==> src/rtl/axi_arb_pkg.sv <==
// axi_arb_pkg: shared FSM states and tag helpers for the N-port AXI read arbiter
package axi_arb_pkg;
  typedef enum logic {IDLE, ISSUE} state_t;
  function automatic int sel_w(input int n);
    return (n < 2) ? 1 : $clog2(n);
  endfunction
  function automatic int unsigned tag_of(input logic [31:0] id, input int id_w, input int tw);
    return (id >> (id_w - tw)) & ((32'd1 << tw) - 32'd1);
  endfunction
endpackage

==> src/rtl/axi_rd_arbiter_n_if.sv <==
// axi_rd_arbiter_n_if: AR/R bus plus per-port request and return channels
interface axi_rd_arbiter_n_if
  import axi_arb_pkg::*;
#(
  parameter int NUM_PORTS = 4,
  parameter int AXI_ID_W = 8,
  parameter int ADDR_W = 33,
  parameter int LEN_W = 8,
  parameter int DATA_W = 256
);
  localparam int PW = AXI_ID_W - sel_w(NUM_PORTS);
  logic arready;
  logic [AXI_ID_W-1:0] arid;
  logic [ADDR_W-1:0] araddr;
  logic [LEN_W-1:0] arlen;
  logic arvalid;
  logic [AXI_ID_W-1:0] rid;
  logic [DATA_W-1:0] rdata;
  logic rlast;
  logic rvalid;
  logic rready;
  logic [NUM_PORTS*PW-1:0] rd_id;
  logic [NUM_PORTS*ADDR_W-1:0] rd_addr;
  logic [NUM_PORTS*LEN_W-1:0] rd_len;
  logic [NUM_PORTS-1:0] rd_info_valid;
  logic [NUM_PORTS-1:0] rd_info_rdy;
  logic [DATA_W-1:0] rd_data;
  logic [NUM_PORTS-1:0] rd_data_valid;
  logic [NUM_PORTS-1:0] rd_data_rdy;
  logic id_err;
  modport master (
    input arready, rid, rdata, rlast, rvalid, rd_id, rd_addr, rd_len, rd_info_valid, rd_data_rdy,
    output arid, araddr, arlen, arvalid, rready, rd_info_rdy, rd_data, rd_data_valid, id_err
  );
  modport slave (
    output arready, rid, rdata, rlast, rvalid, rd_id, rd_addr, rd_len, rd_info_valid, rd_data_rdy,
    input arid, araddr, arlen, arvalid, rready, rd_info_rdy, rd_data, rd_data_valid, id_err
  );
endinterface

==> src/rtl/axi_rd_arbiter_n_rr_grant.sv <==
// rr_grant_n: round-robin picker, first requester after ptr (wrapping) wins
module rr_grant_n #(
  parameter int N = 4,
  parameter int W = 2
) (
  input  logic [N-1:0] req,
  input  logic [W-1:0] ptr,
  output logic [N-1:0] gnt,
  output logic [W-1:0] idx
);
  always_comb begin
    gnt = '0;
    idx = '0;
    for (int k = N; k >= 1; k--) begin
      if (req[(int'(ptr) + k) % N]) begin
        gnt = N'(1) << ((int'(ptr) + k) % N);
        idx = W'((int'(ptr) + k) % N);
      end
    end
  end
endmodule

==> src/rtl/axi_rd_arbiter_n.sv <==
// axi_rd_arbiter_n: N-port AXI AR arbiter with per-port credits and R routing by rid tag
// AXI_ARB_STALL_CNT_EN adds stall_cnt, counting cycles AR is held off by arready.
module axi_rd_arbiter_n
  import axi_arb_pkg::*;
#(
  parameter int NUM_PORTS = 4,
  parameter int PORT_SEL_W = sel_w(NUM_PORTS),
  parameter int AXI_ID_W = 8,
  parameter int ADDR_W = 33,
  parameter int LEN_W = 8,
  parameter int DATA_W = 256,
  parameter int MAX_OUTSTANDING = 4
) (
  input logic clk,
  input logic rst,
  axi_rd_arbiter_n_if.master bus
`ifdef AXI_ARB_STALL_CNT_EN
  , output logic [31:0] stall_cnt
`endif
);
  localparam int PW = AXI_ID_W - PORT_SEL_W;
  state_t state;
  logic [PORT_SEL_W-1:0] ptr, idx, t;
  logic [3:0] credit [NUM_PORTS];
  logic [NUM_PORTS-1:0] dec, elig, gnt;
  logic tag_ok, cap;
  assign t = PORT_SEL_W'(tag_of(32'(bus.rid), AXI_ID_W, PORT_SEL_W));
  assign tag_ok = int'(t) < NUM_PORTS;
  assign bus.rd_data = bus.rdata;
  assign bus.rd_data_valid = tag_ok ? NUM_PORTS'(bus.rvalid) << t : '0;
  assign bus.rready = tag_ok ? bus.rd_data_rdy[t] : 1'b1;
  // eligibility sees this cycle's rlast return so a freed credit is reusable at once
  always_comb begin
    dec = '0;
    elig = '0;
    for (int p = 0; p < NUM_PORTS; p++) begin
      dec[p] = bus.rvalid & bus.rready & bus.rlast & tag_ok & (t == PORT_SEL_W'(p));
      elig[p] = bus.rd_info_valid[p] & ((credit[p] - 4'(dec[p])) < 4'(MAX_OUTSTANDING));
    end
  end
  rr_grant_n #(.N(NUM_PORTS), .W(PORT_SEL_W)) u_rr (.req(elig), .ptr(ptr), .gnt(gnt), .idx(idx));
  assign cap = (|elig) & ((state == IDLE) | bus.arready);
  assign bus.rd_info_rdy = cap ? gnt : '0;
  always_ff @(posedge clk) begin
    if (rst) begin
      state <= IDLE;
      ptr <= PORT_SEL_W'(NUM_PORTS - 1);
      bus.arvalid <= 1'b0;
      bus.arid <= '0;
      bus.araddr <= '0;
      bus.arlen <= '0;
    end else if (cap) begin
      state <= ISSUE;
      ptr <= idx;
      bus.arvalid <= 1'b1;
      bus.arid <= {idx, bus.rd_id[int'(idx)*PW +: PW]};
      bus.araddr <= bus.rd_addr[int'(idx)*ADDR_W +: ADDR_W];
      bus.arlen <= bus.rd_len[int'(idx)*LEN_W +: LEN_W];
    end else if (state == ISSUE && bus.arready) begin
      state <= IDLE;
      bus.arvalid <= 1'b0;
    end
  end
  always_ff @(posedge clk) begin
    for (int p = 0; p < NUM_PORTS; p++)
      credit[p] <= rst ? 4'd0 : credit[p] + 4'(cap & gnt[p]) - 4'(dec[p]);
  end
  always_ff @(posedge clk) begin
    if (rst) bus.id_err <= 1'b0;
    else if (bus.rvalid & ~tag_ok) bus.id_err <= 1'b1;
  end
`ifdef AXI_ARB_STALL_CNT_EN
  always_ff @(posedge clk) begin
    if (rst) stall_cnt <= '0;
    else if (bus.arvalid & ~bus.arready & (stall_cnt != '1)) stall_cnt <= stall_cnt + 32'd1;
  end
`endif
endmodule

==> src/flat_wrapper.sv <==
// flat-port wrapper written by rule: the top's interface ports become plain ports
module axi_rd_arbiter_n_flat import axi_arb_pkg::*;
#(
  parameter int NUM_PORTS = 4,
  parameter int PORT_SEL_W = sel_w(NUM_PORTS),
  parameter int AXI_ID_W = 8,
  parameter int ADDR_W = 33,
  parameter int LEN_W = 8,
  parameter int DATA_W = 256,
  parameter int MAX_OUTSTANDING = 4
)
  (clk, rst, bus_arready, bus_rid, bus_rdata, bus_rlast, bus_rvalid, bus_rd_id, bus_rd_addr, bus_rd_len, bus_rd_info_valid, bus_rd_data_rdy, bus_arid, bus_araddr, bus_arlen, bus_arvalid, bus_rready, bus_rd_info_rdy, bus_rd_data, bus_rd_data_valid, bus_id_err);
  axi_rd_arbiter_n_if #(.NUM_PORTS(NUM_PORTS), .AXI_ID_W(AXI_ID_W), .ADDR_W(ADDR_W), .LEN_W(LEN_W), .DATA_W(DATA_W)) bus_i ();
  input logic clk;
  input logic rst;
  input wire logic [$bits(bus_i.arready)-1:0] bus_arready;
  input wire logic [$bits(bus_i.rid)-1:0] bus_rid;
  input wire logic [$bits(bus_i.rdata)-1:0] bus_rdata;
  input wire logic [$bits(bus_i.rlast)-1:0] bus_rlast;
  input wire logic [$bits(bus_i.rvalid)-1:0] bus_rvalid;
  input wire logic [$bits(bus_i.rd_id)-1:0] bus_rd_id;
  input wire logic [$bits(bus_i.rd_addr)-1:0] bus_rd_addr;
  input wire logic [$bits(bus_i.rd_len)-1:0] bus_rd_len;
  input wire logic [$bits(bus_i.rd_info_valid)-1:0] bus_rd_info_valid;
  input wire logic [$bits(bus_i.rd_data_rdy)-1:0] bus_rd_data_rdy;
  output wire logic [$bits(bus_i.arid)-1:0] bus_arid;
  output wire logic [$bits(bus_i.araddr)-1:0] bus_araddr;
  output wire logic [$bits(bus_i.arlen)-1:0] bus_arlen;
  output wire logic [$bits(bus_i.arvalid)-1:0] bus_arvalid;
  output wire logic [$bits(bus_i.rready)-1:0] bus_rready;
  output wire logic [$bits(bus_i.rd_info_rdy)-1:0] bus_rd_info_rdy;
  output wire logic [$bits(bus_i.rd_data)-1:0] bus_rd_data;
  output wire logic [$bits(bus_i.rd_data_valid)-1:0] bus_rd_data_valid;
  output wire logic [$bits(bus_i.id_err)-1:0] bus_id_err;
  assign bus_i.arready = bus_arready;
  assign bus_i.rid = bus_rid;
  assign bus_i.rdata = bus_rdata;
  assign bus_i.rlast = bus_rlast;
  assign bus_i.rvalid = bus_rvalid;
  assign bus_i.rd_id = bus_rd_id;
  assign bus_i.rd_addr = bus_rd_addr;
  assign bus_i.rd_len = bus_rd_len;
  assign bus_i.rd_info_valid = bus_rd_info_valid;
  assign bus_i.rd_data_rdy = bus_rd_data_rdy;
  assign bus_arid = bus_i.arid;
  assign bus_araddr = bus_i.araddr;
  assign bus_arlen = bus_i.arlen;
  assign bus_arvalid = bus_i.arvalid;
  assign bus_rready = bus_i.rready;
  assign bus_rd_info_rdy = bus_i.rd_info_rdy;
  assign bus_rd_data = bus_i.rd_data;
  assign bus_rd_data_valid = bus_i.rd_data_valid;
  assign bus_id_err = bus_i.id_err;
  axi_rd_arbiter_n #(.NUM_PORTS(NUM_PORTS), .PORT_SEL_W(PORT_SEL_W), .AXI_ID_W(AXI_ID_W), .ADDR_W(ADDR_W), .LEN_W(LEN_W), .DATA_W(DATA_W), .MAX_OUTSTANDING(MAX_OUTSTANDING)) u_core (.clk(clk), .rst(rst), .bus(bus_i));
endmodule
==> config.mk <==
export PLATFORM = ihp-sg13g2
export DESIGN_NAME = axi_rd_arbiter_n_flat
export DESIGN_NICKNAME = d
export VERILOG_FILES = /design/src/rtl/axi_arb_pkg.sv /design/src/rtl/axi_rd_arbiter_n_if.sv /design/src/rtl/axi_rd_arbiter_n_rr_grant.sv /design/src/rtl/axi_rd_arbiter_n.sv /design/src/flat_wrapper.sv
export SDC_FILE = /design/constraint.sdc
export NUM_CORES = 1
export LEC_CHECK = 0
export BUFFER_PORTS_ARGS = -buffer_cell sg13g2_buf_2
export CAP_MARGIN = 20
export CORE_AREA = 25 25 242 245
export CTS_CLUSTER_SIZE = 7
export DETAILED_ROUTE_END_ITERATION = 10
export DIE_AREA = 0 0 267 270
export PLACE_DENSITY = 0.64
export SLEW_MARGIN = 5
export SYNTH_ARGS = -nofsm -noshare
export SYNTH_HDL_FRONTEND = slang
export SYNTH_SLANG_ARGS = --single-unit
==> constraint.sdc <==
create_clock -name clk -period 1.7 [get_ports clk]
set_clock_uncertainty 0.05 [all_clocks]
set_input_delay 0.17 -clock clk [delete_from_list [all_inputs] [get_ports clk]]
set_output_delay 0.17 -clock clk [all_outputs]
set_load 0.05 [all_outputs]
Word-level counts from Yosys, hierarchy flattened
Memory sizes are Yosys's and may differ from the RTL's.
Index checks and enable logic that the tools add are counted.
{"block": "totals", "ff_bits": 52, "in_bits": 465, "romBits": 0, "output_inout_bits": 316, "elab_cells": 102, "latch_bits": 0, "n_memories": 1, "mem_bits_rw": 16}
{"block": "classes", "n_eq_ne": 3, "mux": 29, "reduce_logical": 8, "n_addsub": 16, "div_mod_pow": 0, "bitwise_logic": 21, "shifts": 8, "multipliers": 2, "order_cmp": 9}
{"name": "u_core.credit", "words": 4, "width": 4, "read_ports": 4, "rd_ports_with_merged_regs": 0, "write_ports": 4, "line": "axi_rd_arbiter_n.sv:24", "rtl": "logic [3:0] credit [NUM_PORTS];"}
{"cell": "132-bit by 32-bit indexed part select with 33-bit output", "count": 1}
{"cell": "1-bit by 32-bit left shift with 4-bit output, first input constant", "count": 4}
{"cell": "4-bit 2-to-1 mux", "count": 9}
{"cell": "24-bit by 32-bit indexed part select with 6-bit output", "count": 1}
{"cell": "32-bit by 6-bit indexed part select with 8-bit output", "count": 1}
{"cell": "4-bit by 1-bit subtractor with 4-bit output", "count": 8}
{"cell": "4-bit adder", "count": 4}
{"cell": "3-bit by 4-bit < comparator with 1-bit output, second input constant", "count": 4}
{"cell": "4-bit by 3-bit < comparator with 1-bit output, second input constant", "count": 4}
{"cell": "1-bit AND", "count": 15}
{"cell": "1-bit 2-to-1 mux", "count": 11}
{"cell": "1-bit binary-select mux with 2-bit select", "count": 5}
{"cell": "2-bit by 6-bit multiplier with 8-bit output, second input constant", "count": 1}
{"cell": "2-bit 2-to-1 mux", "count": 4}
{"cell": "2-bit OR reduction", "count": 4}
{"cell": "2-bit by 1-bit adder with 2-bit output, second input constant", "count": 2}
{"cell": "2-bit adder, second input constant", "count": 2}
{"cell": "1-bit AND, first input constant", "count": 4}
{"cell": "2-bit == test, second input constant", "count": 2}
{"cell": "2-bit by 2-bit multiplier with 4-bit output, second input constant", "count": 1}
{"cell": "4-bit OR reduction", "count": 1}
{"cell": "1-bit by 2-bit left shift with 4-bit output", "count": 1}
{"cell": "2-bit by 3-bit < comparator with 1-bit output, second input constant", "count": 1}
{"cell": "2-bit by 1-bit == test with 1-bit output, second input constant", "count": 1}
{"cell": "other kinds (5)", "count": 5}

Logic depth before layout (Yosys ltp)
Gate-level depths: netlist of run 1.
{"block": "logic_depth", "ltp_word": 19, "mapped_depth": 14, "depth_no_buf": 8}

Modules after synthesis
A second synthesis of run 1 with hierarchy kept.
{"block": "hier_totals", "cells_unflattened": 740, "area_unflattened_um2": 10536.2}
{"mod": "axi_rd_arbiter_n", "cells_per_inst": 703, "n_inst": 1, "area_each_um2": 10204.2, "seq_area_each_um2": 3331.2}
{"mod": "rr_grant_n", "cells_per_inst": 37, "n_inst": 1, "area_each_um2": 332.0, "seq_area_each_um2": 0.0}

Worst setup path after synthesis of run 1
OpenSTA, ideal clock, no wires.
{"block": "synth_path", "path_kind": "input to register", "start": "input port bus_rid[7]", "end": "memory u_core.credit[0][1]", "path_stages": 11, "setup_time_ns": 0.118, "t_required_ns": 1.532, "n_path_buf": 3, "slack_ns": -0.361, "t_arrival_ns": 1.893, "cell_sequence": "buf_16 > nand4_1 > or3_1 > buf_2 > xor2_1 > a22oi_1 > buf_4 > nor2_1 > nor4_2 > mux2_1 > mux2_1"}
{"item": "start: declaration", "line": "flat_wrapper.sv:17", "rtl": "input wire logic [$bits(bus_i.rid)-1:0] bus_rid;"}
{"item": "end: declaration", "line": "axi_rd_arbiter_n.sv:24"}

==> results of run 1 <==
## where the power goes
group,internal [mW],switching (mW)
combinational,1.51,1.47
sequential,2.48,0.0852
clock,1.43,0.688
## worst max-delay path: cells and delay by family (launching register included)
kind | cells | cell delay (ns)
flops | 1 | 0.19
simple gates | 4 | 0.37
compound gates | 3 | 0.38
xor+xnor | 1 | 0.11
buf+inv | 6 | 0.62
## stage by stage
| step | hold WS (ns) | setup TNS (ns) |
|---|---|---|
| after floorplan | 0.248 | -3.26 |
| after global placement | 0.247 | -11.14 |
| after detailed placement | 0.258 | -12.87 |
| after CTS | 0.0718 | -4.49 |
| after global routing | 0.0955 | -14.81 |
| final | 0.115 | -6.98 |
## registers in the layout (all words and copies together) (netlist names)
| name | cells |
|---|---|
| u_core.bus.araddr | 33 |
| u_core.credit | 16 |
| u_core.bus.arid | 8 |
| u_core.bus.arlen | 8 |
| u_core.ptr | 2 |
| u_core.bus.arvalid | 1 |
## worst paths after layout
path / startpoint / slack, ns / depth (start not counted) / endpoint
setup / recovery: u_core.credit[1][0] / -0.17 / 14 / u_core.bus.arlen[0]
setup reg to reg: u_core.credit[1][0] / -0.17 / 14 / u_core.bus.arlen[0]
hold / removal: bus_rd_addr[18] / 0.12 / 4 / u_core.bus.araddr[18]
hold reg to reg: u_core.bus.arid[7] / 0.25 / 2 / u_core.bus.arid[7]
## cell type report
cell class,count,area [sq um]
sequential,68,3340
clock buffer,17,749
inverter,8,49.0
tie,69,501
clock inverter,12,65.3
multi-input combinational,548,6030
timing repair buffer,541,6910
fill,2992,29000
## cell usage in the layout, fill, tap and decap left out, types with 2 or more instances in the layout
cell type  netlist  routed
a21o_2           1       2
a21oi_1         55       6
a21oi_2          2      51
a221oi_1        51      51
and2_1          55      54
buf_1          276     125
buf_16           4      49
buf_2           30     303
buf_4           19      14
buf_8           12      66
dfrbpq_1        68      65
dfrbpq_2         0       3
inv_1            8      17
inv_2            0       3
mux2_1          19      18
nand2_1         16      14
nand2_2          0       2
nand2b_1         8       8
nand3_1        107     107
nand4_1          6       6
nor2_1          29      25
nor2_2           1       5
nor2b_1         15      12
nor2b_2          1       4
nor3_2           0       2
nor4_2           2       4
o21ai_1        103     103
or2_1            6       6
or3_1           49      49
tiehi            1      68
xnor2_1          9       9
xor2_1           3       3
## kinds of logic after synthesis
logic type	Yosys count	share of synthesized area [%]
other cells	2	0.120
simple gates	301	23.8
flops	68	27.5
xor+xnor	12	1.44
buf+inv	349	25.3
compound gates	215	18.6
mux	20	3.16
## routing by layer
metal	vias to the layer above	share of wire, %
Metal1	3699	-
Metal2	3634	50
Metal4	2	5.4
Metal3	337	45
Metal5	-	0.0043
## repair_timing
| item | 4_1_cts | 5_1_grt |
|---|---|---|
| setup buffers | 64 | 20 |
| endpoints found under the hold margin | 1 | 0 |
| pin swaps | 74 | 69 |
| endpoints found under the setup margin | 56 | 65 |
| hold buffers | 1 | 0 |
| resized for setup | 123 | 69 |
==> flow_summary.yaml, run 1 <==
floorplan:
  initial_core_util_pct: 25.9
  die_area_sq_mm: 0.0721
  die_y_microns: 270
  die-width_microns: 267
  n_tap_cell: 0
  rows: 57
  io_pins: 781
  core_sq_mm: 0.0466
sta:
  final_max_slew_viol_count: 0
  hold_viol: 0
  drv_fanout: 1
  setup_viol: 56
  fin_crit_ns: 1.87
  rsz0062_at_grt: "true"
  worst_slew_pin_slew_ns: 0.230
  slew-limit-headroom_pct: 90.8
  min_period_over_period_pct: 110
  max_freq_mhz: 535
  fin_ws_ns: -0.169
drt:
  drcViolationCount: 0
  dr_wl_metal4_microns: 2510
  dr.pass1.iters: 5
  drt_iter0_markers: 428
  wl_per_cell_microns: 36.9
  route.metal3.wl_microns: 20800
  wl_microns: 46600
  vias_per_cell: 6.07
  vias: 7672
  drt-metal2-wl_microns: 23300
  ant_nets: 0
critical_path:
  cp_slowest_cell: "dfrbpq_2"
  crit_top_cell: "buf_1"
  required_ns: 1.83
  startpoint_type: "flop"
  critPathKind: "flop to flop"
  cp_cell_sequence: "nor2b_2 -> nand4_1 -> buf_1 -> xnor2_1 -> buf_1 -> o21ai_1 -> buf_1 -> a21oi_2 -> buf_8 -> buf_16 -> buf_16 -> nand3_1 -> a221oi_1 -> or3_1"
  endpoint_kind: "flop"
  worstPathArrival_ns: 2.00
  max_stage_delay_ns: 0.19
  crit_path_max_fanout: 8
placed_design:
  place_area_sq_mm: 0.0148
  io_buffers: 261
  place_inst: 1171
  gp_congestion: 0.612
  pre_cts_slack_ns: -0.377
  dp_hpwl_microns: 38100
grt:
  grt_pass1_vias: 8033
  grt.total_usage_pct: 8.12
  use_metal3_pct: 13.4
  busiest_layer: "Metal2"
  grt_overflow_total: 0
  antenna_found_initial: 0
  grt_pass1_wl_microns: 64900
  grt_max_degree: 17
  use_metal2_pct: 18.6
  use_metal4_pct: 1.10
cells_and_area:
  antennaDiodeCount: 0
  drive_gt1_share_pct: 40.4
  fin_area_sq_mm: 0.0176
  syn2layout_area_growth_pct: 45.8
  final_util_pct: 37.8
  final_cells: 1263
  nNetsFinal: 1718
logic_synthesis:
  synth_most_common_cell: "buf_1"
  synthTopCellsByArea: "dfrbpq_1, buf_1, nand3_1, o21ai_1, a221oi_1"
  syn_area_sq_mm: 0.0121
  yosysSeqAreaShare_pct: 27.5
  postSynthCellCount: 967
  synth_seq_cells: 68
  synthDistinctLibCells: 36
  netlist.top_cell.by_area: "dfrbpq_1"
  synth_common_cells: "buf_1, nand3_1, o21ai_1"
  ys_warn_count: 1
  synth.avg_cell_area_sq_um: 12.5
  ys.flop_type: "dfrbpq_1"
  yosysTopAreaCellShare_pct: 27.5
clock_network:
  clock_latency_ns: 0.30
  clockBufferDepth: 2
  cts.sinks: 68
  root_buffer: "buf_8"
  clk_pin_slew_ns: 0.03
  cts_tree: "built"
  cts_buffers: 17
  cts-htree-levels: 4
power:
  power.density_mw_per_mm2: 435
  peakVddDrop_mv: 8.55
  cellLeakagePower_nw: 1970
  finalPower_mw: 7.67
outcome:
  violations: "max-fanout violations, negative setup slack"
  status: "finished, violations left"
flow_run:
  cap_violations: 0
hold_path:
  min-delay-path-class: "primary input to flop"
No activity file was read; power rests on OpenSTA's default activity.
==> run 2: changes to the inputs <==
--- a/config.mk
+++ b/config.mk
@@ -5,7 +5,7 @@
 export SDC_FILE = /design/constraint.sdc
 export NUM_CORES = 1
 export LEC_CHECK = 0
-export BUFFER_PORTS_ARGS = -buffer_cell sg13g2_buf_2
+export BUFFER_PORTS_ARGS = -buffer_cell sg13g2_buf_4
 export CAP_MARGIN = 20
 export CORE_AREA = 25 25 242 245
 export CTS_CLUSTER_SIZE = 7
==> flow_summary.yaml, run 2 (synthesis results as in run 1) <==
placed_design:
  dp_hpwl_microns: 38200
  gp_congestion: 0.609
  place_inst: 1169
  io_buffers: 261
drt:
  dr.pass1.iters: 5
  drt-metal2-wl_microns: 23700
  ant_nets: 0
  vias: 7652
  wl_microns: 46600
  route.metal3.wl_microns: 20900
  drcViolationCount: 0
  vias_per_cell: 5.99
  drt_iter0_markers: 471
  wl_per_cell_microns: 36.5
  dr_wl_metal4_microns: 2060
sta:
  setup_viol: 58
  final_max_slew_viol_count: 0
  fin_ws_ns: -0.213
  hold_viol: 0
  slew-limit-headroom_pct: 90.4
  min_period_over_period_pct: 113
  rsz0062_at_grt: "true"
  fin_setup_tns_ns: -8.83
  drv_fanout: 1
  worst_slew_pin_slew_ns: 0.240
  max_freq_mhz: 523
  fin_crit_ns: 1.91
critical_path:
  r2r_end: "u_core.bus.araddr[25]"
  required_ns: 1.84
  endpoint_kind: "flop"
  worstPathArrival_ns: 2.06
  worstReg2RegStart: "u_core.credit[1][0]"
  critPathKind: "flop to flop"
  r2r_cells: 12
  cp_slowest_cell: "a221oi_1"
  crit_path_max_fanout: 8
  reg2reg_slack_ns: -0.21
  startpoint_type: "flop"
  max_stage_delay_ns: 0.23
  cp_cell_sequence: "nor2b_2 -> nand4_1 -> buf_2 -> xnor2_1 -> buf_1 -> nor3_2 -> a221oi_1 -> buf_4 -> buf_1 -> buf_2 -> a221oi_1 -> or3_1"
outcome:
  status: "finished, violations left"
  violations: "max-fanout violations, negative setup slack"
hold_path:
  min-delay-start: "rst"
  hold_path_depth: 3
  hold_end: "u_core.ptr[0]"
  min-delay-path-class: "primary input to flop"
clock_network:
  root_buffer: "buf_8"
  cts_hold_buffers: 0
  cts.sinks: 68
  clockBufferDepth: 2
  cts-htree-levels: 4
  cts_tree: "built"
  clock_latency_ns: 0.31
  cts_buffers: 17
  clk_pin_slew_ns: 0.03
cells_and_area:
  drive_gt1_share_pct: 41.6
  final_cells: 1278
  final_common_cell: "buf_4"
  fillers: 2860
  multi_input_area_sq_mm: 0.00601
  largest_register_ffs: 33
  layout_common_cells: "buf_4, buf_1, nand3_1, o21ai_1, buf_8"
  nNetsFinal: 1733
  syn2layout_area_growth_pct: 61.3
  reg_top3: "u_core.bus.araddr x33, u_core.credit x16"
  register_area_sq_mm: 0.00334
  final_util_pct: 41.8
  regMostFlops: "u_core.bus.araddr"
  antennaDiodeCount: 0
floorplan:
  die_y_microns: 270
  io_pins: 781
  die_area_sq_mm: 0.0721
  core_sq_mm: 0.0466
  rows: 57
  n_tap_cell: 0
  initial_core_util_pct: 25.9
  die-width_microns: 267
grt:
  antenna_found_initial: 0
  grt_pass1_wl_microns: 64400
  grt.total_usage_pct: 8.08
  grt_pass1_vias: 8105
  grt_max_degree: 17
  grt_overflow_total: 0
power:
  cellLeakagePower_nw: 1910
  peakVddDrop_mv: 5.43
  power.density_mw_per_mm2: 410
flow_run:
  cap_violations: 0
[run 2: cell count changes in the layout (fill, tap and decap cells not counted), sizes merged]
cell and change:
buf +16, dlygate4sd3 -1
[run 2: layout make-up]
type / instances / area share, %
Clock buffer: 17 / 3.84
Clock inverter: 12 / 0.335
Inverter: 8 / 0.307
Multi-Input combinational cell: 548 / 30.8
Sequential cell: 68 / 17.1
Tie cell: 69 / 2.57
Timing Repair Buffer: 556 / 45.0
[run 2: metal layers]
layer / vias up / track usage (%) / share of wire, %
Metal1: 3721 / - / -
Metal2: 3626 / 18.8 / 51
Metal3: 305 / 13.3 / 45
Metal4: 0 / 0.881 / 4.4
Metal5: - / 0 / 0
[run 2: report_power, final]
part | total [mW] | internal, mW | switching (mW)
sequential | 2.57 | 2.48 | 0.0884
clock | 2.11 | 1.43 | 0.679
combinational | 3.32 | 1.83 | 1.50
total | 8.00 | 5.74 | 2.26
[run 2: repair_timing]
item	4_1_cts	5_1_grt
setup buffers	58	40
endpoints found under the setup margin	54	64
resized for setup	135	108
pin swaps	112	111
[run 2: stage by stage]
step	instance area, sq um	worst slack [ns]	total power, mW	hold slack [ns]
after floorplan	13100	-0.326	4.69	0.248
after global placement	16100	-0.337	5.12	0.249
after detailed placement	16200	-0.391	5.15	0.259
after CTS	18500	-0.173	7.75	0.0893
after global routing	19500	-0.364	8.37	0.0587
final	19500	-0.213	8.00	0.0918
[run 2: worst max path at each step]
stage                         from               endpoint  slack [ns]  depth (start not counted)
2_1_floorplan           bus_rid[7]    u_core.credit[0][1]       -0.33                         11
3_3_place_gp             bus_rlast  u_core.bus.araddr[26]       -0.34                         12
3_5_place_dp             bus_rlast  u_core.bus.araddr[28]       -0.39                         12
4_1_cts        u_core.credit[2][0]     bus_rd_info_rdy[2]       -0.17                         12
5_1_grt        u_core.credit[1][0]  u_core.bus.araddr[16]       -0.36                         13
6_report       u_core.credit[1][0]  u_core.bus.araddr[25]       -0.21                         12
[run 2: critical path, delay by kind of cell (launching register included)]
kind	cells	cell delay [ns]
xor gates and xnor gates	1	0.15
DFF	1	0.19
and+or+nand+nor	4	0.38
buffers and inverters	5	0.66
AOI/OAI and AO/OA	2	0.37
==> run 3: changes to the inputs <==
--- a/config.mk
+++ b/config.mk
@@ -7,11 +7,11 @@
 export LEC_CHECK = 0
 export BUFFER_PORTS_ARGS = -buffer_cell sg13g2_buf_4
 export CAP_MARGIN = 20
-export CORE_AREA = 25 25 242 245
+export CORE_AREA = 20 20 250 253
 export CTS_CLUSTER_SIZE = 7
 export DETAILED_ROUTE_END_ITERATION = 10
-export DIE_AREA = 0 0 267 270
-export PLACE_DENSITY = 0.64
+export DIE_AREA = 0 0 270 273
+export PLACE_DENSITY = 0.58
 export SLEW_MARGIN = 5
 export SYNTH_ARGS = -nofsm -noshare
 export SYNTH_HDL_FRONTEND = slang
==> flow_summary.yaml, run 3 (synthesis results as in run 1) <==
outcome:
  status: "finished, violations left"
  violations: "max-fanout violations, negative setup slack"
floorplan:
  core_sq_mm: 0.0520
  initial_core_util_pct: 23.2
  n_tap_cell: 0
  io_pins: 781
  die_y_microns: 273
  rows: 60
  die-width_microns: 270
  die_area_sq_mm: 0.0737
grt:
  grt_overflow_total: 0
  grt_max_degree: 17
  antenna_found_initial: 0
  grt_pass1_vias: 7815
  grt_pass1_wl_microns: 63000
  grt.total_usage_pct: 7.85
cells_and_area:
  multi_input_area_sq_mm: 0.00601
  antennaDiodeCount: 0
  layout_common_cells: "buf_4, buf_1, nand3_1, o21ai_1, tiehi"
  fillers: 3339
  syn2layout_area_growth_pct: 58.5
  regMostFlops: "u_core.bus.araddr"
  reg_top3: "u_core.bus.araddr x33, u_core.credit x16"
  nNetsFinal: 1712
  largest_register_ffs: 33
  register_area_sq_mm: 0.00334
  drive_gt1_share_pct: 40.5
  final_common_cell: "buf_4"
clock_network:
  cts-htree-levels: 4
  cts_hold_buffers: 0
  cts.sinks: 68
  cts_tree: "built"
  clk_pin_slew_ns: 0.03
  root_buffer: "buf_8"
  clockBufferDepth: 2
  cts_buffers: 17
  clock_latency_ns: 0.31
power:
  finalPower_mw: 7.93
  p_clk_share_pct: 26.6
  p_sw_mw: 2.23
  cellLeakagePower_nw: 2250
  combPwrFrac_pct: 40.8
  power.internal_mw: 5.70
  peakVddDrop_mv: 4.46
  seqPwrFrac_pct: 32.5
  power.density_mw_per_mm2: 414
  swShare_pct: 28.1
sta:
  fin_crit_ns: 1.98
  min_period_over_period_pct: 117
  drv_fanout: 1
  rsz0062_at_grt: "true"
  hold_viol: 0
  final_max_slew_viol_count: 0
  setup_viol: 59
  worst_slew_pin_slew_ns: 0.257
  slew-limit-headroom_pct: 89.7
  fin_ws_ns: -0.284
  max_freq_mhz: 504
  fin_setup_tns_ns: -10.62
critical_path:
  crit_path_max_fanout: 8
  worstPathArrival_ns: 2.14
  endpoint_kind: "flop"
  critPathKind: "flop to flop"
  startpoint_type: "flop"
  required_ns: 1.85
drt:
  drt_iter0_markers: 385
  ant_nets: 0
  wl_per_cell_microns: 36.5
  dr.pass1.iters: 5
  vias: 7491
  drcViolationCount: 0
  vias_per_cell: 5.96
  wl_microns: 45800
placed_design:
  dp_hpwl_microns: 37600
  gp_congestion: 0.605
  io_buffers: 261
hold_path:
  min-delay-path-class: "primary input to flop"
flow_run:
  cap_violations: 0
-- run 3: cell types whose count changed in the layout (fill, tap and decap cells not counted), moves of 3 or more --
cell    before  now
buf_4      271  274
buf_8       89   64
buf_2       49   44
buf_16      49   55
-- run 3: final cells by class --
class / instances / share of cell area, %
Inverter: 8 / 0.255
Multi-Input combinational cell: 548 / 31.3
Sequential cell: 68 / 17.4
Clock inverter: 12 / 0.341
Clock buffer: 17 / 3.91
Timing Repair Buffer: 535 / 44.1
Tie cell: 69 / 2.61
-- run 3: path summary, 6_finish.rpt --
| path | startpoint | to | slack, ns | cells after the start |
|---|---|---|---|---|
| setup reg to reg | u_core.credit[1][0] | u_core.bus.arlen[6] | -0.28 | 17 |
| hold reg to reg | u_core.bus.arid[7] | u_core.bus.arid[7] | 0.27 | 2 |
| setup / recovery | u_core.credit[1][0] | u_core.bus.arlen[6] | -0.28 | 17 |
| hold / removal | rst | u_core.ptr[0] | 0.09 | 3 |
-- run 3: layer usage --
layer	vias up	global-route usage (%)	wire length, microns
Metal2	3498	18.2	22800
Metal4	0	1.40	2880
Metal3	324	12.6	20100
Metal5	-	0	0
Metal1	3669	-	-
-- run 3: critical path, stage by stage, from the launching register on --
cell      delay (ns)
dfrbpq_2        0.19
nor2b_2         0.06
nand4_1         0.16
xnor2_1         0.14
buf_2           0.10
buf_2           0.10
buf_8           0.08
nor4_2          0.13
a221oi_1        0.07
buf_2           0.12
nand4_1         0.05
buf_2           0.12
buf_16          0.09
buf_16          0.07
buf_4           0.10
buf_4           0.10
a21oi_2         0.03
or3_1           0.14
-- run 3: power groups by stage --
stage,clock network (mW),logic [mW],registers [mW]
final,2.11,3.24,2.58
after global routing,2.28,3.43,2.60
after global placement,0,2.45,2.60
after floorplan,0,1.80,2.89
after detailed placement,0,2.47,2.60
after CTS,2.18,2.98,2.58
-- run 3: metrics by stage --
stage | std cells | area, sq um | hold slack, ns | setup WS (ns) | util, %
after CTS | 1245 | 18500 | 0.0695 | -0.185 | 35.6
after global routing | 1257 | 19200 | 0.00436 | -0.407 | 36.9
after floorplan | 1034 | 13100 | 0.248 | -0.326 | -
final | 1257 | 19200 | 0.0885 | -0.284 | 36.9
after global placement | 1156 | 15900 | 0.259 | -0.416 | 30.5
after detailed placement | 1158 | 15900 | 0.259 | -0.451 | 30.5
-- run 3: timing repair --
action,4_1_cts,5_1_grt
endpoints found under the hold margin,0,0
endpoints found under the setup margin,58,65
setup buffers,116,33
pin swaps,97,86
resized for setup,159,69
